### src/rtl/bus_arbiter_if.sv
// -----------------------------------------------------------------------------
// bus_arbiter_if
//   Bundle of the arbitration and transaction-tracking signals shared between
//   the system-bus masters and the round-robin bus arbiter.
//
//   Signals
//     busRequests        bit i = requestBus of master i
//     busGrants          one-hot grant, zero when nobody owns the bus
//     beginTransactionIn OR of all masters' beginTransactionOut
//     endTransactionIn   OR of all endTransactionOut (masters and slaves)
//     busErrorOut        one-cycle arbiter timeout error pulse
//     endTransactionOut  one-cycle forced end after an abort
//     activeMaster       index of the current or last granted master
//     busIdle            high while the arbiter is idle
//
//   Modports
//     slave  : arbiter view (takes requests, drives grants and status)
//     master : bus-side view (drives requests and begin/end, sees grants)
// -----------------------------------------------------------------------------
interface bus_arbiter_if #(
  parameter int NR_OF_MASTERS = 4
) ();
  localparam int AW = (NR_OF_MASTERS > 1) ? $clog2(NR_OF_MASTERS) : 1;

  logic [NR_OF_MASTERS-1:0] busRequests;
  logic [NR_OF_MASTERS-1:0] busGrants;
  logic                     beginTransactionIn;
  logic                     endTransactionIn;
  logic                     busErrorOut;
  logic                     endTransactionOut;
  logic [AW-1:0]            activeMaster;
  logic                     busIdle;

  modport slave (
    input  busRequests,
    input  beginTransactionIn,
    input  endTransactionIn,
    output busGrants,
    output busErrorOut,
    output endTransactionOut,
    output activeMaster,
    output busIdle
  );

  modport master (
    output busRequests,
    output beginTransactionIn,
    output endTransactionIn,
    input  busGrants,
    input  busErrorOut,
    input  endTransactionOut,
    input  activeMaster,
    input  busIdle
  );
endinterface

### src/rtl/bus_arbiter.sv
// -----------------------------------------------------------------------------
// bus_arbiter
//   Round-robin arbiter for the shared system bus. Issues registered one-hot
//   grants, follows each transaction from begin to end, and uses a watchdog
//   counter to revoke grants that are never used (no error) and to abort
//   transactions that never end (error pulse followed by a forced end).
//
//   Ports
//     clock  : system clock, all state changes on the rising edge
//     reset  : asynchronous, active-low reset
//     bus    : bus_arbiter_if.slave (requests, begin/end in; grants,
//              error, forced end, active master index and idle flag out)
// -----------------------------------------------------------------------------
module bus_arbiter #(
  parameter int NR_OF_MASTERS = 4,
  parameter int GRANT_TIMEOUT = 15,
  parameter int BUS_TIMEOUT   = 1023
) (
  input  logic          clock,
  input  logic          reset,
  bus_arbiter_if.slave  bus
);

  localparam int N      = NR_OF_MASTERS;
  localparam int AW     = $clog2(N);
  localparam int MAX_TO = (GRANT_TIMEOUT > BUS_TIMEOUT) ? GRANT_TIMEOUT : BUS_TIMEOUT;
  localparam int CW     = $clog2(MAX_TO + 1);

  typedef enum logic [2:0] {
    IDLE      = 3'd0,
    GRANTED   = 3'd1,
    BUSY      = 3'd2,
    ABORT     = 3'd3,
    FORCE_END = 3'd4,
    RELEASE   = 3'd5
  } state_t;

  state_t          state_q, state_d;
  logic [CW-1:0]   cnt_q, cnt_d;
  logic [AW-1:0]   last_q, last_d;
  logic [N-1:0]    grant_q, grant_d;
  logic            err_q, err_d;
  logic            fend_q, fend_d;
  logic            idle_q, idle_d;

  logic [AW-1:0]   winner;
  logic [CW-1:0]   cnt_inc;

  // Saturating increment: the timeout compare normally stops the count first,
  // but the counter must never wrap regardless.
  assign cnt_inc = (cnt_q == {CW{1'b1}}) ? cnt_q : cnt_q + 1'b1;

  // Round-robin pick: first set request searching upward from the slot after
  // the last grant, wrapping modulo N.
  always_comb begin
    int  idx;
    logic found;
    winner = last_q;
    found  = 1'b0;
    idx    = 0;
    for (int k = 1; k <= N; k++) begin
      idx = (int'(last_q) + k) % N;
      if (!found && bus.busRequests[idx[AW-1:0]]) begin
        winner = idx[AW-1:0];
        found  = 1'b1;
      end
    end
  end

  // State register
  always_ff @(posedge clock or negedge reset) begin
    if (!reset) begin
      state_q <= IDLE;
      cnt_q   <= '0;
      last_q  <= AW'(N - 1);
      grant_q <= '0;
      err_q   <= 1'b0;
      fend_q  <= 1'b0;
      idle_q  <= 1'b1;
    end else begin
      state_q <= state_d;
      cnt_q   <= cnt_d;
      last_q  <= last_d;
      grant_q <= grant_d;
      err_q   <= err_d;
      fend_q  <= fend_d;
      idle_q  <= idle_d;
    end
  end

  // Next-state logic
  always_comb begin
    state_d = state_q;
    cnt_d   = cnt_q;
    last_d  = last_q;
    case (state_q)
      IDLE: begin
        if (|bus.busRequests) begin
          state_d = GRANTED;
          cnt_d   = '0;
          last_d  = winner;
        end
      end
      GRANTED: begin
        // endTransactionIn is deliberately ignored until the master begins.
        if (bus.beginTransactionIn) begin
          state_d = BUSY;
          cnt_d   = '0;
        end else if (cnt_q == CW'(GRANT_TIMEOUT)) begin
          state_d = RELEASE;
        end else begin
          cnt_d = cnt_inc;
        end
      end
      BUSY: begin
        // A real end on the timeout cycle takes precedence over the abort.
        if (bus.endTransactionIn) begin
          state_d = RELEASE;
        end else if (cnt_q == CW'(BUS_TIMEOUT)) begin
          state_d = ABORT;
        end else begin
          cnt_d = cnt_inc;
        end
      end
      ABORT:     state_d = FORCE_END;
      FORCE_END: state_d = RELEASE;
      RELEASE:   state_d = IDLE;
      default:   state_d = IDLE;
    endcase
  end

  // Output logic: computes the next value of every registered output from the
  // next state, so all outputs come straight from flops.
  always_comb begin
    grant_d = '0;
    case (state_d)
      GRANTED, BUSY, ABORT, FORCE_END: grant_d = {{(N-1){1'b0}}, 1'b1} << last_d;
      default:                         grant_d = '0;
    endcase
    err_d  = (state_d == ABORT);
    fend_d = (state_d == FORCE_END);
    idle_d = (state_d == IDLE);
  end

  assign bus.busGrants         = grant_q;
  assign bus.busErrorOut       = err_q;
  assign bus.endTransactionOut = fend_q;
  assign bus.activeMaster      = last_q;
  assign bus.busIdle           = idle_q;

endmodule

### src/flat_wrapper.sv
// flat-port wrapper written by rule: the top's interface ports become plain ports
module bus_arbiter_flat 
#(
  parameter int NR_OF_MASTERS = 4,
  parameter int GRANT_TIMEOUT = 15,
  parameter int BUS_TIMEOUT   = 1023
)
  (clock, reset, bus_busRequests, bus_beginTransactionIn, bus_endTransactionIn, bus_busGrants, bus_busErrorOut, bus_endTransactionOut, bus_activeMaster, bus_busIdle);
  bus_arbiter_if #(.NR_OF_MASTERS(NR_OF_MASTERS)) bus_i ();
  input  logic clock;
  input  logic reset;
  input wire logic [$bits(bus_i.busRequests)-1:0] bus_busRequests;
  input wire logic [$bits(bus_i.beginTransactionIn)-1:0] bus_beginTransactionIn;
  input wire logic [$bits(bus_i.endTransactionIn)-1:0] bus_endTransactionIn;
  output wire logic [$bits(bus_i.busGrants)-1:0] bus_busGrants;
  output wire logic [$bits(bus_i.busErrorOut)-1:0] bus_busErrorOut;
  output wire logic [$bits(bus_i.endTransactionOut)-1:0] bus_endTransactionOut;
  output wire logic [$bits(bus_i.activeMaster)-1:0] bus_activeMaster;
  output wire logic [$bits(bus_i.busIdle)-1:0] bus_busIdle;
  assign bus_i.busRequests = bus_busRequests;
  assign bus_i.beginTransactionIn = bus_beginTransactionIn;
  assign bus_i.endTransactionIn = bus_endTransactionIn;
  assign bus_busGrants = bus_i.busGrants;
  assign bus_busErrorOut = bus_i.busErrorOut;
  assign bus_endTransactionOut = bus_i.endTransactionOut;
  assign bus_activeMaster = bus_i.activeMaster;
  assign bus_busIdle = bus_i.busIdle;
  bus_arbiter #(.NR_OF_MASTERS(NR_OF_MASTERS), .GRANT_TIMEOUT(GRANT_TIMEOUT), .BUS_TIMEOUT(BUS_TIMEOUT)) u_core (.clock(clock), .reset(reset), .bus(bus_i));
endmodule
### config.mk
export PLATFORM = asap7
export DESIGN_NAME = bus_arbiter_flat
export DESIGN_NICKNAME = d
export VERILOG_FILES = /design/src/rtl/bus_arbiter_if.sv /design/src/rtl/bus_arbiter.sv /design/src/flat_wrapper.sv
export SDC_FILE = /design/constraint.sdc
export NUM_CORES = 1
export LEC_CHECK = 0
export CAP_MARGIN = 20
export CORE_UTILIZATION = 62
export CORNER = TC
export DETAILED_ROUTE_END_ITERATION = 8
export DONT_BUFFER_PORTS = 1
export GPL_ROUTABILITY_DRIVEN = 0
export PLACE_DENSITY = 0.9
export SLEW_MARGIN = 5
export SYNTH_ARGS = -nofsm -noshare
export SYNTH_HDL_FRONTEND = slang
export SYNTH_SLANG_ARGS = --single-unit
### constraint.sdc
# times in ps, capacitances in fF
create_clock -name clock -period 330 [get_ports clock]
set_input_delay 16.5 -clock clock [delete_from_list [all_inputs] [get_ports clock]]
set_output_delay 16.5 -clock clock [all_outputs]
set_load 5 [all_outputs]
### asap7_excerpts/config.mk
# Excerpt of asap7/config.mk
# The design's config.mk overrides what is set with ?=.
export DONT_USE_CELLS          = *x1p*_ASAP7* *xp*_ASAP7*
export DONT_USE_CELLS          += SDF* ICG*
export IO_PLACER_H             ?= M4
export IO_PLACER_V             ?= M5
export PLACE_DENSITY ?= 0.60
export MIN_ROUTING_LAYER       ?= M2
export MIN_CLK_ROUTING_LAYER   ?= M4
export MAX_ROUTING_LAYER       ?= M7
### asap7_excerpts/tech.lef
# Excerpt of asap7/lef/asap7_tech_1x_201209.lef
LAYER M1
  TYPE ROUTING ;
  DIRECTION VERTICAL ;
  PITCH 0.036 ;
  WIDTH 0.018 ;
END M1
LAYER M2
  TYPE ROUTING ;
  DIRECTION HORIZONTAL ;
  WIDTH 0.018 ;
  PITCH 0.045 0.036 ;
END M2
LAYER M3
  TYPE ROUTING ;
  DIRECTION VERTICAL ;
  PITCH 0.036 ;
  WIDTH 0.018 ;
END M3
LAYER M4
  TYPE ROUTING ;
  DIRECTION HORIZONTAL ;
  PITCH 0.048 ;
  WIDTH 0.024 ;
END M4
LAYER M5
  TYPE ROUTING ;
  DIRECTION VERTICAL ;
  PITCH 0.048 ;
  WIDTH 0.024 ;
END M5
LAYER M6
  TYPE ROUTING ;
  DIRECTION HORIZONTAL ;
  PITCH 0.064 ;
  WIDTH 0.032 ;
END M6
LAYER M7
  TYPE ROUTING ;
  DIRECTION VERTICAL ;
  PITCH 0.064 ;
  WIDTH 0.032 ;
  TYPE ROUTING ;
  DIRECTION VERTICAL ;
END M7
# Excerpt of asap7/lef/asap7sc7p5t_28_R_1x_220121a.lef
SITE asap7sc7p5t
  CLASS CORE ;
  SIZE 0.054 BY 0.270 ;
END asap7sc7p5t
### asap7_excerpts/setRC.tcl
# Excerpt of asap7/setRC.tcl
# Resistance in kohm and capacitance in fF, per um of wire. Final timing uses extracted values instead.
set_layer_rc -layer M2 -resistance 4.62311E-02 -capacitance 1.84542E-01
set_layer_rc -layer M3 -resistance 3.63251E-02 -capacitance 1.53955E-01
set_layer_rc -layer M4 -resistance 2.03083E-02 -capacitance 1.89434E-01
set_layer_rc -layer M5 -resistance 1.93005E-02 -capacitance 1.71593E-01
set_layer_rc -layer M6 -resistance 1.18619E-02 -capacitance 1.76146E-01
set_layer_rc -layer M7 -resistance 1.25311E-02 -capacitance 1.47030E-01
set_wire_rc -signal -resistance 3.23151E-02 -capacitance 1.73323E-01
set_wire_rc -clock -resistance 5.13971E-02 -capacitance 1.44549E-01
### asap7_excerpts/cells.lib
/* Excerpt of the cell library that the flow read, with its values unchanged. Cells: for some kinds
   of gate, the type with the most instances after synthesis (run 1). Some cells of the worst setup
   path after layout (run 1) are included. Some of that path's arcs have their delay table, with
   only the index points near the path's slews and loads. Of an arc's conditions, only those that
   set its delay on the path are kept. Further tables are examples, with their first few index
   points only. All files have the units and conditions of the first. Everything else is left out.
   */
/* asap7/lib/NLDM/asap7sc7p5t_AO_RVT_TT_nldm_211120.lib.gz */
library (asap7sc7p5t_AO_RVT_TT_nldm_211120) {
  delay_model : table_lookup;
  capacitive_load_unit (1,ff);
  leakage_power_unit : "1pW";
  time_unit : "1ps";
  voltage_unit : "1V";
  input_threshold_pct_fall : 50;
  input_threshold_pct_rise : 50;
  nom_temperature : 25;
  nom_voltage : 0.7;
  output_threshold_pct_fall : 50;
  output_threshold_pct_rise : 50;
  slew_lower_threshold_pct_fall : 10;
  slew_lower_threshold_pct_rise : 10;
  slew_upper_threshold_pct_fall : 90;
  slew_upper_threshold_pct_rise : 90;
  operating_conditions (PVT_0P7V_25C) {
    process : 1;
    temperature : 25;
    voltage : 0.7;
  }
  lu_table_template (delay_template_7x7_x1) {
    variable_1 : input_net_transition;
    variable_2 : total_output_net_capacitance;
  }
  cell (AO211x2_ASAP7_75t_R) {
    area : 0.23328;
    pin (Y) {
      direction : output;
      function : "(A1 * A2) + (B) + (C)";
      timing () {
        related_pin : "C";
        timing_sense : positive_unate;
        timing_type : combinational;
        when : "(A1 * !A2 * !B)";
        cell_fall (delay_template_7x7_x1) {
          index_1 ("5, 10, 20");
          index_2 ("2.88, 5.76, 11.52");
          values ( \
            "26.131, 31.8664, 41.9471", \
            "27.3672, 33.1034, 43.1881", \
            "30.2974, 36.0272, 46.1284" \
          );
        }
      }
    }
    pin (A1) {
      direction : input;
      capacitance : 0.904652;
    }
    pin (A2) {
      direction : input;
      capacitance : 0.85239;
    }
    pin (B) {
      direction : input;
      capacitance : 0.820134;
    }
    pin (C) {
      direction : input;
      capacitance : 0.859869;
    }
  }
  cell (AOI221x1_ASAP7_75t_R) {
    area : 0.20412;
    pin (Y) {
      direction : output;
      function : "(!A1 * !B1 * !C) + (!A1 * !B2 * !C) + (!A2 * !B1 * !C) + (!A2 * !B2 * !C)";
      timing () {
        related_pin : "A2";
        timing_sense : negative_unate;
        timing_type : combinational;
        when : "(A1 * B1 * !B2 * !C)";
        cell_rise (delay_template_7x7_x1) {
          index_1 ("10, 20, 40");
          index_2 ("0.72, 1.44, 2.88");
          values ( \
            "15.8554, 20.0742, 28.4322", \
            "18.1658, 22.3926, 30.7628", \
            "21.5307, 26.2308, 34.9643" \
          );
        }
      }
    }
    pin (A1) {
      direction : input;
      capacitance : 0.882277;
    }
    pin (A2) {
      direction : input;
      capacitance : 0.835462;
    }
    pin (B1) {
      direction : input;
      capacitance : 0.88196;
    }
    pin (B2) {
      direction : input;
      capacitance : 0.841105;
    }
    pin (C) {
      direction : input;
      capacitance : 0.869254;
    }
  }
}
/* asap7/lib/NLDM/asap7sc7p5t_INVBUF_RVT_TT_nldm_220122.lib.gz */
library (asap7sc7p5t_INVBUF_RVT_TT_nldm_211120) {
  lu_table_template (delay_template_7x7_x1) {
    variable_1 : input_net_transition;
    variable_2 : total_output_net_capacitance;
  }
  power_lut_template (power_template_7x7_x1) {
    variable_1 : input_transition_time;
    variable_2 : total_output_net_capacitance;
  }
  cell (INVx1_ASAP7_75t_R) {
    area : 0.04374;
    leakage_power () {
      value : 51.1588;
    }
    pin (Y) {
      direction : output;
      function : "!A";
      internal_power () {
        related_pin : "A";
        rise_power (power_template_7x7_x1) {
          index_1 ("5, 10");
          index_2 ("0.72, 1.44");
          values ( \
            "0.121576, 0.124757", \
            "0.116237, 0.119238" \
          );
        }
      }
    }
    pin (A) {
      direction : input;
      capacitance : 0.619928;
    }
  }
  cell (INVx2_ASAP7_75t_R) {
    area : 0.05832;
    pin (Y) {
      direction : output;
      function : "!A";
      timing () {
        related_pin : "A";
        timing_sense : negative_unate;
        timing_type : combinational;
        cell_fall (delay_template_7x7_x1) {
          index_1 ("40, 80, 160");
          index_2 ("1.44, 2.88");
          values ( \
            "12.5998, 17.2747", \
            "16.4394, 22.9061", \
            "21.1929, 30.1373" \
          );
        }
      }
    }
    pin (A) {
      direction : input;
      capacitance : 1.19281;
    }
  }
}
/* asap7/lib/NLDM/asap7sc7p5t_OA_RVT_TT_nldm_211120.lib.gz */
library (asap7sc7p5t_OA_RVT_TT_nldm_211120) {
  lu_table_template (delay_template_7x7_x1) {
    variable_1 : input_net_transition;
    variable_2 : total_output_net_capacitance;
  }
  cell (OA21x2_ASAP7_75t_R) {
    area : 0.10206;
    leakage_power () {
      value : 177.822;
    }
    pin (Y) {
      direction : output;
      function : "(A1 * B) + (A2 * B)";
      timing () {
        related_pin : "A2";
        timing_sense : positive_unate;
        timing_type : combinational;
        cell_fall (delay_template_7x7_x1) {
          index_1 ("10, 20, 40");
          index_2 ("1.44, 2.88");
          values ( \
            "25.1128, 28.5773", \
            "28.2634, 31.7266", \
            "34.282, 37.7652" \
          );
        }
      }
    }
    pin (A1) {
      direction : input;
      capacitance : 0.554684;
    }
    pin (A2) {
      direction : input;
      capacitance : 0.584891;
    }
    pin (B) {
      direction : input;
      capacitance : 0.572654;
    }
  }
}
/* asap7/lib/NLDM/asap7sc7p5t_SEQ_RVT_TT_nldm_220123.lib */
library (asap7sc7p5t_SEQ_RVT_TT_nldm_220123) {
  lu_table_template (delay_template_7x7) {
    variable_1 : input_net_transition;
    variable_2 : total_output_net_capacitance;
  }
  power_lut_template (passive_power_template_7x1) {
    variable_1 : input_transition_time;
  }
  cell (DFFASRHQNx1_ASAP7_75t_R) {
    area : 0.37908;
    leakage_power () {
      value : 288.555;
    }
    pin (QN) {
      direction : output;
      function : "IQN";
      timing () {
        related_pin : "CLK";
        timing_sense : non_unate;
        timing_type : rising_edge;
        cell_rise (delay_template_7x7) {
          index_1 ("10, 20, 40");
          index_2 ("5.76, 11.52, 23.04");
          values ( \
            "80.8384, 105.117, 151.12", \
            "84.197, 108.496, 154.343", \
            "89.7751, 114.05, 160.054" \
          );
        }
      }
    }
    pin (CLK) {
      direction : input;
      capacitance : 0.462899;
      internal_power () {
        when : "(!D * !RESETN * !SETN * !QN)";
        rise_power (passive_power_template_7x1) {
          index_1 ("5, 10");
          values ( \
            "0.267014, 0.264108" \
          );
        }
      }
    }
    pin (D) {
      direction : input;
      capacitance : 0.561679;
    }
    pin (RESETN) {
      direction : input;
      capacitance : 0.73979;
    }
    pin (SETN) {
      direction : input;
      capacitance : 1.07945;
    }
    ff (IQN,IQNN) {
      clear : "!SETN";
      clocked_on : "CLK";
      next_state : "!D";
      preset : "!RESETN";
    }
  }
}
/* asap7/lib/NLDM/asap7sc7p5t_SIMPLE_RVT_TT_nldm_211120.lib.gz */
library (asap7sc7p5t_SIMPLE_RVT_TT_nldm_211120) {
  lu_table_template (delay_template_7x7_x1) {
    variable_1 : input_net_transition;
    variable_2 : total_output_net_capacitance;
  }
  cell (OR2x2_ASAP7_75t_R) {
    area : 0.08748;
    pin (Y) {
      direction : output;
      function : "(A) + (B)";
      timing () {
        related_pin : "A";
        timing_sense : positive_unate;
        timing_type : combinational;
        cell_fall (delay_template_7x7_x1) {
          index_1 ("20, 40");
          index_2 ("5.76, 11.52");
          values ( \
            "36.3814, 46.4346", \
            "41.1203, 51.1075" \
          );
        }
      }
    }
    pin (A) {
      direction : input;
      capacitance : 0.506717;
    }
    pin (B) {
      direction : input;
      capacitance : 0.520764;
    }
  }
  cell (OR5x1_ASAP7_75t_R) {
    area : 0.11664;
    pin (Y) {
      direction : output;
      function : "(A) + (B) + (C) + (D) + (E)";
      timing () {
        related_pin : "E";
        timing_sense : positive_unate;
        timing_type : combinational;
        cell_fall (delay_template_7x7_x1) {
          index_1 ("40, 80, 160");
          index_2 ("0.72, 1.44");
          values ( \
            "51.6454, 56.1852", \
            "56.4926, 61.1164", \
            "62.7173, 67.5539" \
          );
        }
      }
    }
    pin (A) {
      direction : input;
      capacitance : 0.516661;
    }
    pin (B) {
      direction : input;
      capacitance : 0.469667;
    }
    pin (C) {
      direction : input;
      capacitance : 0.468006;
    }
    pin (D) {
      direction : input;
      capacitance : 0.468636;
    }
    pin (E) {
      direction : input;
      capacitance : 0.505944;
    }
  }
}
## Use of the excerpt's cells after synthesis (run 1)

Instances and area:

| cell type | count | total area (um^2) |
|---|---|---|
| DFFASRHQNx1 | 22 | 8.340 |
| INVx1 | 21 | 0.919 |
| OA21x2 | 8 | 0.816 |
| OR2x2 | 4 | 0.350 |
| INVx2 | 2 | 0.117 |
| AO211x2 | 1 | 0.233 |
| AOI221x1 | 1 | 0.204 |
| OR5x1 | 1 | 0.117 |
| other types (24) | 75 | 7.917 |
| total | 135 | 19.012 |

## Worst setup path after layout (run 1), arc by arc

With extracted wires. A load is pins plus wire; the timer also models wire resistance, so a delay can differ from the table's value at that load.

| launch | value |
|---|---|
| path type | register to register |
| launch clock arrival | 47.9 ps |

Arc by arc:

| cell type | arc | transitions | wire delay to the input (ps) | input slew (ps) | load (fF) | cell delay (ps) |
|---|---|---|---|---|---|---|
| DFFASRHQNx1 | CLK -> QN | rise -> rise | 0.0 | 36.4 | 7.34 | 95.2 |
| INVx2 | A -> Y | rise -> fall | 0.4 | 78.7 | 2.50 | 20.9 |
| OA21x2 | A2 -> Y | fall -> fall | 0.2 | 24.9 | 0.93 | 28.5 |
| AO211x2 | C -> Y | fall -> fall | 0.1 | 9.6 | 4.17 | 29.7 |
| OR2x2 | A -> Y | fall -> fall | 0.3 | 21.2 | 9.63 | 42.6 |
| OR5x1 | E -> Y | fall -> fall | 0.8 | 41.2 | 0.92 | 53.0 |
| AOI221x1 | A2 -> Y | fall -> rise | 0.1 | 17.4 | 0.61 | 16.9 |

| at the end point | value |
|---|---|
| data arrival time | 336.7 ps |
| data required time | 359.3 ps |
| setup slack | 22.6 ps |

==> results.tsv, run 1 <==
stage	metric	value	unit
status	outcome	complete, no violations	
placed_design	dpl.hpwl	260.3	um
placed_design	port_buffers	0	
timing	setup_tns	0	ps
setup_path	crit_path_end_kind	flip-flop	
timing	period_share	93.14	%
synthesis	yosys-top-cells-count	DFFASRHQNx1 (22), INVx1 (21), OA21x2 (8), OR3x1 (8), NAND2x1 (7)	
floorplan	start_util	63.92	%
placed_design	dpl.cell_count	199	
timing	setup_ws	22.64	ps
setup_path	crit_arrival	337	ps
clock_network	postCtsSetupRepairBufs	0	
floorplan	die_h	7.537	um
clock_network	cts_buffers	3	
setup_path	startpoint_type	flip-flop	
clock_network	root_buffer	BUFx2	
detailed_routing	drt_iter0_drc	37	
clock_network	clock_latency	48	ps
cells_and_area	drive_gt1_share	31.43	%
clock_network	cts_tree	done	
worst_hold_path	hold_class	in -> reg	
setup_path	critical_path_class	reg -> reg	
setup_path	worstPathRequired	359	ps
global_route	grt_max_degree	20	
detailed_routing	routedWlPerCell	1.619	um
timing	min_period	307.4	ps
floorplan	die_w	7.537	um
floorplan	dieArea	56.81	um2
detailed_routing	drc_errors	0	
synthesis	yosysTopAreaCellShare	43.87	%
cells_and_area	fill_cells	133	
pwr	ir_worst_vdd	11.54	mV
synthesis	synth_cell_type_count	32	
synthesis	ys_ff_latch	22	
clock_network	htree_levels	1	
synthesis	synth_cells	135	
synthesis	synth_flop_cell	DFFASRHQNx1	
floorplan	ios	17	
cells_and_area	multi_input_area	9.331	um2
cells_and_area	fin_util	75.78	%
detailed_routing	ant_nets	0	
floorplan	placeableCoreArea	29.74	um2
global_route	overflow	0	
run	maxCapViolations	0	
pwr	p_leak	14.53	nW
global_route	grt_pass1_vias	1253	
clock_network	clockBufferDepth	2	
cells_and_area	nets	184	
synthesis	yosysTopAreaCell	DFFASRHQNx1	
timing	max_freq	3254	MHz
cells_and_area	stdcell_count	215	
detailed_routing	vias	1383	
timing	hold_viol_final	0	
timing	rsz0062_at_grt	false	
cells_and_area	area_growth	18.56	%
clock_network	clk_pin_slew_worst_paths	36	ps
timing	finClkSkew	4.014	ps
global_route	grt.total_usage	7.995	%
synthesis	ys_seq_area_share	43.87	%
synthesis	avgSynthCellArea	0.1408	um2
timing	hold_slack	3.818	ps
floorplan	rows	20	
synthesis	async_flop_share	100.0	%
synthesis	yosys_warnings	1	
synthesis	syn_area	19.01	um2
detailed_routing	drtPass1Iterations	3	
clock_network	clock_sinks	22	
synthesis	synth_area_leaders	DFFASRHQNx1 (44%), INVx1 (4.8%), OA21x2 (4.3%)	
timing	setup_viol	0	
synthesis	synth_most_common_cell	DFFASRHQNx1	
detailed_routing	viasPerCell	6.433	
global_route	grt_pass1_wl	592	um
clock_network	cts_resized	0	
timing	slew_headroom	73.39	%
timing	worst_pin_slew	85.15	ps
setup_path	worstPathMaxFanout	11	
cells_and_area	diodes	0	
pwr	p_per_area	15670	nW/um2
cells_and_area	regArea	8.340	um2
placed_design	place_ws	27.42	ps
detailed_routing	wl	348	um
timing	final_max_slew_viol_count	0	
[cell families (layout without fill, tap and decap cells)]
kind of cell / count (synthesis) / after routing / share of synthesized area, %
AOI/OAI and AO/OA: 33 / 33 / 20.55
buffers and inverters: 25 / 44 / 6.825
DFF: 22 / 22 / 43.87
other: 1 / 22 / 0.2301
and+or+nand+nor: 54 / 54 / 28.53
[power by group]
| group | switching (mW) | internal [mW] | total [mW] | leakage (nW) |
|---|---|---|---|---|
| Sequential | 0.0217 | 0.0906 | 0.112 | 3.38 |
| Combinational | 0.118 | 0.0795 | 0.198 | 10.7 |
| Clock | 0.0237 | 0.0196 | 0.0432 | 0.443 |
| Total | 0.164 | 0.190 | 0.353 | 14.5 |
[through the flow]
| step | cell area (um2) | total power [mW] |
|---|---|---|
| floorplan | 19.93 | 0.2936 |
| global placement | 21.27 | 0.3005 |
| detailed placement | 21.27 | 0.3046 |
| CTS | 22.39 | 0.3526 |
| global route | 22.54 | 0.3672 |
| finish | 22.54 | 0.3532 |
[placed cells by master (no fill, tap or decap), types with 3 or more instances in the layout]
cell	Yosys	final
OR4x1	6	6
NOR3x1	4	4
BUFx2	0	15
DFFASRHQNx1	22	22
AOI21x1	3	3
OA211x2	5	5
AND4x1	3	3
OA21x2	8	8
NAND2x1	7	7
INVx1	21	21
AO21x1	6	6
OAI21x1	4	4
OR3x1	8	8
TIEHIx1	1	22
BUFx3	0	5
OR2x2	4	4
AND2x2	5	5
AND3x1	4	4
NOR2x1	4	4
[registers in the layout, indices dropped and copies added, names as in the netlist]
register                      flops
u_core.bus.busIdle                1
u_core.bus.busGrants              4
u_core.bus.busErrorOut            1
u_core.bus.activeMaster           2
u_core.state_q                    3
u_core.bus.endTransactionOut      1
u_core.cnt_q                     10
[final cells by class]
class / instances / share of cell area, %
multi-input cells: 87 / 41.40
clock buffers: 4 / 1.746
flip-flops and latches: 22 / 37.00
repair buffers: 17 / 5.821
tie cells: 22 / 4.269
well taps: 40 / 5.175
inverters: 23 / 4.592
[worst paths after layout]
check                                   start                    endpoint  slack (ps)  cells after the start
setup reg to reg            u_core.state_q[0]             u_core.cnt_q[8]          23                      6
min in group asynchronous               reset  u_core.bus.activeMaster[0]          17                      5
hold / removal             bus_busRequests[2]  u_core.bus.activeMaster[0]           4                      3
hold reg to reg               u_core.cnt_q[9]             u_core.cnt_q[9]          72                      2
setup / recovery            u_core.state_q[0]             u_core.cnt_q[8]          23                      6
max in group asynchronous               reset      u_core.bus.busErrorOut         241                      6
[routing by layer]
metal  track usage [%]  vias to the layer above  wire (um)
M6                   0                        0          0
M3               16.56                      105        180
M2               17.14                      738        111
M1                   -                      530          -
M7                   0                        -          0
M4               2.948                       10         48
M5               2.496                        0          7
[timing repair]
action,in CTS,in global routing
endpoints found under the hold margin,26,3
setup endpoints to repair,0,0
hold buffers,10,2
[critical path, stage by stage, from the launching register on]
cell         delay, ps
DFFASRHQNx1         95
INVx2               21
OA21x2              29
AO211x2             30
OR2x2               43
OR5x1               53
AOI221x1            17
Power figures use the tool's default switching activity.
==> inputs of run 2 (changes only) <==
--- a/config.mk
+++ b/config.mk
@@ -5,13 +5,14 @@
 export SDC_FILE = /design/constraint.sdc
 export NUM_CORES = 1
 export LEC_CHECK = 0
+export ABC_AREA = 1
 export CAP_MARGIN = 20
-export CORE_UTILIZATION = 62
+export CORE_UTILIZATION = 63
 export CORNER = TC
 export DETAILED_ROUTE_END_ITERATION = 8
 export DONT_BUFFER_PORTS = 1
 export GPL_ROUTABILITY_DRIVEN = 0
-export PLACE_DENSITY = 0.9
+export PLACE_DENSITY = 0.79
 export SLEW_MARGIN = 5
 export SYNTH_ARGS = -nofsm -noshare
 export SYNTH_HDL_FRONTEND = slang
==> results.tsv, run 2 <==
stage	metric	value	unit
clock_network	htree_levels	1	
setup_path	worstReg2RegStart	u_core.bus.activeMaster[0]	
cells_and_area	diodes	0	
timing	period_share	96.82	%
status	outcome	complete, no violations	
synthesis	synth_cell_type_count	27	
detailed_routing	drtPass1Iterations	2	
synthesis	synth_area_leaders	DFFASRHQNx1 (33%), NAND2x1 (13%), OAI21x1 (9.8%)	
floorplan	dieArea	68.82	um2
setup_path	reg2reg_depth	9	
setup_path	r2r_setup_slack	10	ps
synthesis	synth_flop_cell	DFFASRHQNx1	
timing	setup_tns	0	ps
placed_design	port_buffers	0	
clock_network	clk_pin_slew_worst_paths	40	ps
timing	setup_viol	0	
synthesis	synth_most_common_cell	NAND2x1	
pwr	p_per_area	17880	nW/um2
timing	final_max_slew_viol_count	0	
run	maxCapViolations	0	
floorplan	ios	17	
worst_hold_path	min_path_cells	5	
cells_and_area	largest_register_ffs	10	
placed_design	dpl_cell_area	27.19	um2
cells_and_area	drive_gt1_share	20.25	%
setup_path	critical_path_class	reg -> reg	
global_route	grt_max_degree	20	
cells_and_area	multi_input_area	14.39	um2
setup_path	crit_arrival	351	ps
cells_and_area	area_growth	13.25	%
pwr	ir_worst_vdd	6.272	mV
worst_hold_path	min_from	bus_busRequests[1]	
detailed_routing	vias	1709	
cells_and_area	largest_register	u_core.cnt_q	
clock_network	cts_resized	0	
synthesis	ys_seq_area_share	33.39	%
clock_network	root_buffer	BUFx2	
detailed_routing	drt_iter0_drc	9	
synthesis	avgSynthCellArea	0.1255	um2
global_route	grt_pass1_wl	680	um
placed_design	dpl.hpwl	314.1	um
placed_design	dpl.cell_count	268	
setup_path	worstPathRequired	362	ps
cells_and_area	fill_cells	209	
timing	max_freq	3130	MHz
global_route	overflow	0	
cells_and_area	final_area	28.29	um2
setup_path	r2r_end	u_core.bus.busGrants[2]	
pwr	p_leak	18.39	nW
floorplan	rows	23	
timing	min_period	319.5	ps
timing	worst_pin_slew	93.13	ps
synthesis	yosys_warnings	1	
timing	slew_headroom	70.90	%
clock_network	clockBufferDepth	2	
detailed_routing	wl	405	um
synthesis	yosysTopAreaCellShare	33.39	%
timing	rsz0062_at_grt	false	
timing	finClkSkew	4.914	ps
synthesis	synth_cells	199	
cells_and_area	layout_common_cells	NAND2x1 (36), INVx1 (29), DFFASRHQNx1 (22), TIEHIx1 (22), OAI21x1 (21)	
detailed_routing	viasPerCell	6.039	
global_route	grt_pass1_vias	1632	
cells_and_area	nets	246	
floorplan	die_h	8.296	um
floorplan	die_w	8.296	um
synthesis	yosys-top-cells-count	NAND2x1 (36), INVx1 (29), DFFASRHQNx1 (22)	
cells_and_area	stdcell_count	283	
worst_hold_path	hold_class	in -> reg	
cells_and_area	fin_util	72.71	%
setup_path	worstPathMaxFanout	8	
synthesis	yosysTopAreaCell	DFFASRHQNx1	
detailed_routing	drc_errors	0	
floorplan	start_util	64.21	%
worst_hold_path	whs_endpoint	u_core.bus.activeMaster[1]	
synthesis	syn_area	24.98	um2
synthesis	ys_ff_latch	22	
timing	hold_viol_final	0	
clock_network	cts_buffers	3	
setup_path	startpoint_type	flip-flop	
cells_and_area	regArea	8.340	um2
detailed_routing	routedWlPerCell	1.431	um
cells_and_area	mostFrequentLayoutCell	NAND2x1	
setup_path	crit_path_end_kind	flip-flop	
clock_network	clock_sinks	22	
clock_network	clock_latency	50	ps
detailed_routing	ant_nets	0	
floorplan	placeableCoreArea	38.90	um2
synthesis	async_flop_share	100.0	%
clock_network	cts_tree	done	
global_route	grt.total_usage	7.730	%
-- run 2: logic make-up (layout without fill, tap and decap cells) --
kind of cell,count (synthesis),count (layout),synth area share (%)
buffers and inverters,37,54,8.815
DFF,22,22,33.39
AOI/OAI and AO/OA,47,47,20.72
and+or+nand+nor,89,89,34.97
xor gates and xnor gates,3,3,1.926
other,1,22,0.1751
-- run 2: critical path, stage by stage, from the launching register on --
cell and delay [ps]:
DFFASRHQNx1 103, INVx3 28, NOR2x1 17, NOR2x1 19, NOR2x1 22, NAND2x1 26, AOI21x1 15, XOR2x2 45
INVx4 12, NOR3x1 14
-- run 2: metrics by stage --
| stage | worst slack (ps) | hold WS [ps] | power [mW] |
|---|---|---|---|
| global placement | 21.64 | -8.424 | 0.4591 |
| global route | 1.967 | 6.287 | 0.5248 |
| detailed placement | 14.37 | -8.410 | 0.4653 |
| CTS | 11.39 | 0.04970 | 0.5058 |
| finish | 10.49 | 4.776 | 0.5057 |
| floorplan | 34.20 | -10.17 | 0.4417 |
-- run 2: worst max-delay path by stage --
stage                                          start                      end  slack (ps)  depth (start not counted)
after global routing                 u_core.cnt_q[5]          u_core.cnt_q[0]           2                          8
after CTS                 u_core.bus.activeMaster[0]  u_core.bus.busGrants[2]          11                          9
after global placement               u_core.cnt_q[1]          u_core.cnt_q[9]          22                          8
final                     u_core.bus.activeMaster[0]  u_core.bus.busGrants[2]          10                          9
after detailed placement  u_core.bus.activeMaster[0]  u_core.bus.busGrants[0]          14                          9
after floorplan           u_core.bus.activeMaster[1]  u_core.bus.busGrants[0]          34                          9
-- run 2: layout make-up --
type                            instances  share of cell area, %
Clock buffer                            3                 0.7732
Clock inverter                          1                 0.2577
Inverter                               33                  5.567
Multi-Input combinational cell        139                  50.88
Sequential cell                        22                  29.48
Tap cell                               46                  4.742
Tie cell                               22                  3.402
Timing Repair Buffer                   17                  4.897
-- run 2: timing repair --
| action | 4_1_cts | 5_1_grt |
|---|---|---|
| setup buffers | 0 | 0 |
| hold endpoints to repair | 25 | 1 |
| hold buffers | 10 | 1 |
-- run 2: report_power, final --
group | internal, mW | leakage (nW) | total [mW] | switching [mW]
Combinational | 0.118 | 14.7 | 0.362 | 0.244
Clock | 0.0108 | 0.281 | 0.0365 | 0.0257
Sequential | 0.0860 | 3.36 | 0.107 | 0.0208
Total | 0.215 | 18.4 | 0.506 | 0.291
-- run 2: layer usage --
metal / vias up / GRT usage, % / wire length [um]
M7: - / 0 / 0
M6: 0 / 0 / 0
M5: 0 / 2.306 / 13
M4: 12 / 1.646 / 37
M3: 83 / 18.63 / 229
M2: 936 / 14.59 / 125
M1: 678 / - / -
==> inputs of run 3 (changes only) <==
--- a/config.mk
+++ b/config.mk
@@ -9,6 +9,7 @@
 export CAP_MARGIN = 20
 export CORE_UTILIZATION = 63
 export CORNER = TC
+export CTS_BUF_LIST = BUFx8_ASAP7_75t_R BUFx16f_ASAP7_75t_R
 export DETAILED_ROUTE_END_ITERATION = 8
 export DONT_BUFFER_PORTS = 1
 export GPL_ROUTABILITY_DRIVEN = 0
==> constraint.sdc (replaced) <==
# times in ps, capacitances in fF
create_clock -name clock -period 295 [get_ports clock]
set_input_delay 14.75 -clock clock [delete_from_list [all_inputs] [get_ports clock]]
set_output_delay 14.75 -clock clock [all_outputs]
set_load 5 [all_outputs]
==> results.tsv, run 3 (same netlist as run 2, synthesis figures left out) <==
stage	metric	value	unit
clock_network	htree_levels	1	
cells_and_area	drive_gt1_share	26.74	%
clock_network	root_buffer	BUFx8	
timing	slew_headroom	75.84	%
cells_and_area	regArea	8.340	um2
global_route	grt.total_usage	8.134	%
detailed_routing	vias	1745	
setup_path	crit_arrival	314	ps
setup_path	worstPathRequired	324	ps
timing	setup_viol	0	
placed_design	port_buffers	0	
clock_network	clockBufferDepth	2	
timing	finClkSkew	2.577	ps
detailed_routing	drtPass1Iterations	2	
pwr	comb_power_share	72.8	%
detailed_routing	routedWlPerCell	1.414	um
cells_and_area	fill_cells	202	
cells_and_area	layout_common_cells	NAND2x1 (36), BUFx3 (30), INVx1 (29), DFFASRHQNx1 (22), TIEHIx1 (22)	
pwr	ir_worst_vdd	9.042	mV
global_route	grt_pass1_vias	1739	
clock_network	clock_sinks	22	
setup_path	r2r_setup_slack	10	ps
setup_path	worstPathMaxFanout	11	
timing	min_period	285.2	ps
detailed_routing	wl	430	um
placed_design	dpl.cell_count	279	
cells_and_area	area_growth	22.12	%
clock_network	clock_latency	46	ps
cells_and_area	stdcell_count	304	
floorplan	placeableCoreArea	38.90	um2
cells_and_area	largest_register	u_core.cnt_q	
pwr	p_per_area	21360	nW/um2
timing	final_max_slew_viol_count	0	
floorplan	die_w	8.296	um
cells_and_area	diodes	0	
detailed_routing	ant_nets	0	
pwr	p_clk_share	10.0	%
status	outcome	complete, no violations	
detailed_routing	drc_errors	0	
pwr	p_total	0.6516	mW
detailed_routing	drt_iter0_drc	14	
setup_path	startpoint_type	flip-flop	
floorplan	ios	17	
placed_design	dpl.hpwl	334.4	um
cells_and_area	nets	267	
pwr	intPower	0.3132	mW
timing	worst_pin_slew	77.32	ps
cells_and_area	largest_register_ffs	10	
setup_path	crit_path_end_kind	flip-flop	
floorplan	start_util	64.21	%
pwr	seq_power_share	17.2	%
clock_network	clk_pin_slew_worst_paths	18	ps
global_route	overflow	0	
pwr	p_leak	22.16	nW
clock_network	cts_tree	done	
cells_and_area	multi_input_area	14.39	um2
pwr	swShare	51.92	%
timing	period_share	96.69	%
cells_and_area	mostFrequentLayoutCell	NAND2x1	
clock_network	cts_resized	0	
setup_path	crit_start	u_core.bus.activeMaster[0]	
global_route	grt_pass1_wl	726	um
global_route	grt_max_degree	18	
worst_hold_path	hold_class	in -> reg	
setup_path	worstReg2RegStart	u_core.bus.activeMaster[0]	
floorplan	die_h	8.296	um
detailed_routing	viasPerCell	5.740	
timing	hold_viol_final	0	
floorplan	rows	23	
timing	setup_ws	9.763	ps
floorplan	dieArea	68.82	um2
run	maxCapViolations	0	
timing	max_freq	3506	MHz
placed_design	place_ws	0.01793	ps
pwr	p_switching	0.3383	mW
worst_hold_path	min_from	bus_endTransactionIn	
setup_path	critical_path_class	reg -> reg	
clock_network	cts_buffers	3	
## run 3: cell types whose count changed in the layout (fill, tap and decap cells not counted)
cell / before / now
BUFx8: 0 / 3
INVx2: 1 / 0
BUFx3: 5 / 30
BUFx2: 14 / 7
INVx3: 2 / 3
## run 3: worst paths after layout
check / to / cells after the start
max: u_core.bus.busGrants[2] / 10
max in group asynchronous: u_core.bus.busGrants[0] / 5
min in group asynchronous: u_core.bus.busGrants[1] / 4
min reg2reg: u_core.cnt_q[3] / 1
max reg2reg: u_core.bus.busGrants[2] / 10
min: u_core.bus.busIdle / 3
## run 3: metal layers
metal	up-vias	track usage, %	share of wire, %	routed length (um)
M7	-	0	0	0
M6	0	0	0	0
M5	0	1.281	1.6	7
M4	9	1.951	7.4	32
M3	72	19.76	57	243
M2	944	15.95	34	146
M1	720	-	-	-
## run 3: what timing repair did
item,4_1_cts,5_1_grt
hold endpoints to repair,24,0
hold buffers,7,0
endpoints found under the setup margin,0,9
setup buffers,0,14
## run 3: power by group through the flow
stage	logic, mW	registers, mW	clock network, mW
final	0.474	0.112	0.0654
after global routing	0.494	0.113	0.0682
after floorplan	0.379	0.116	0
after global placement	0.411	0.114	0
after CTS	0.425	0.113	0.0659
after detailed placement	0.419	0.114	0
## run 3: final cells by class
class	count	area share, %
Tap cell	46	4.398
Sequential cell	22	27.34
Tie cell	22	3.155
Clock buffer	3	1.721
Timing Repair Buffer	38	10.76
Inverter	33	5.210
Clock inverter	1	0.2390
Multi-Input combinational cell	139	47.18
## run 3: metrics by stage
stage	instance area (um2)	utilization [%]	hold WS (ps)	TNS, ps
global route	30.50	78.41	6.917	-0.2808
global placement	28.17	72.41	-9.282	0
floorplan	25.91	-	-11.92	0
CTS	29.28	75.26	5.561	0
finish	30.50	78.41	5.780	0
detailed placement	28.17	72.41	-9.493	0
## run 3: critical path, stage by stage, from the launching register on
cell         delay [ps]
DFFASRHQNx1          61
BUFx6f               27
INVx3                15
NOR2x1               13
NOR2x1               18
NOR2x1               21
NAND2x1              27
AOI21x1              15
XOR2x2               45
INVx4                12
NOR3x1               14
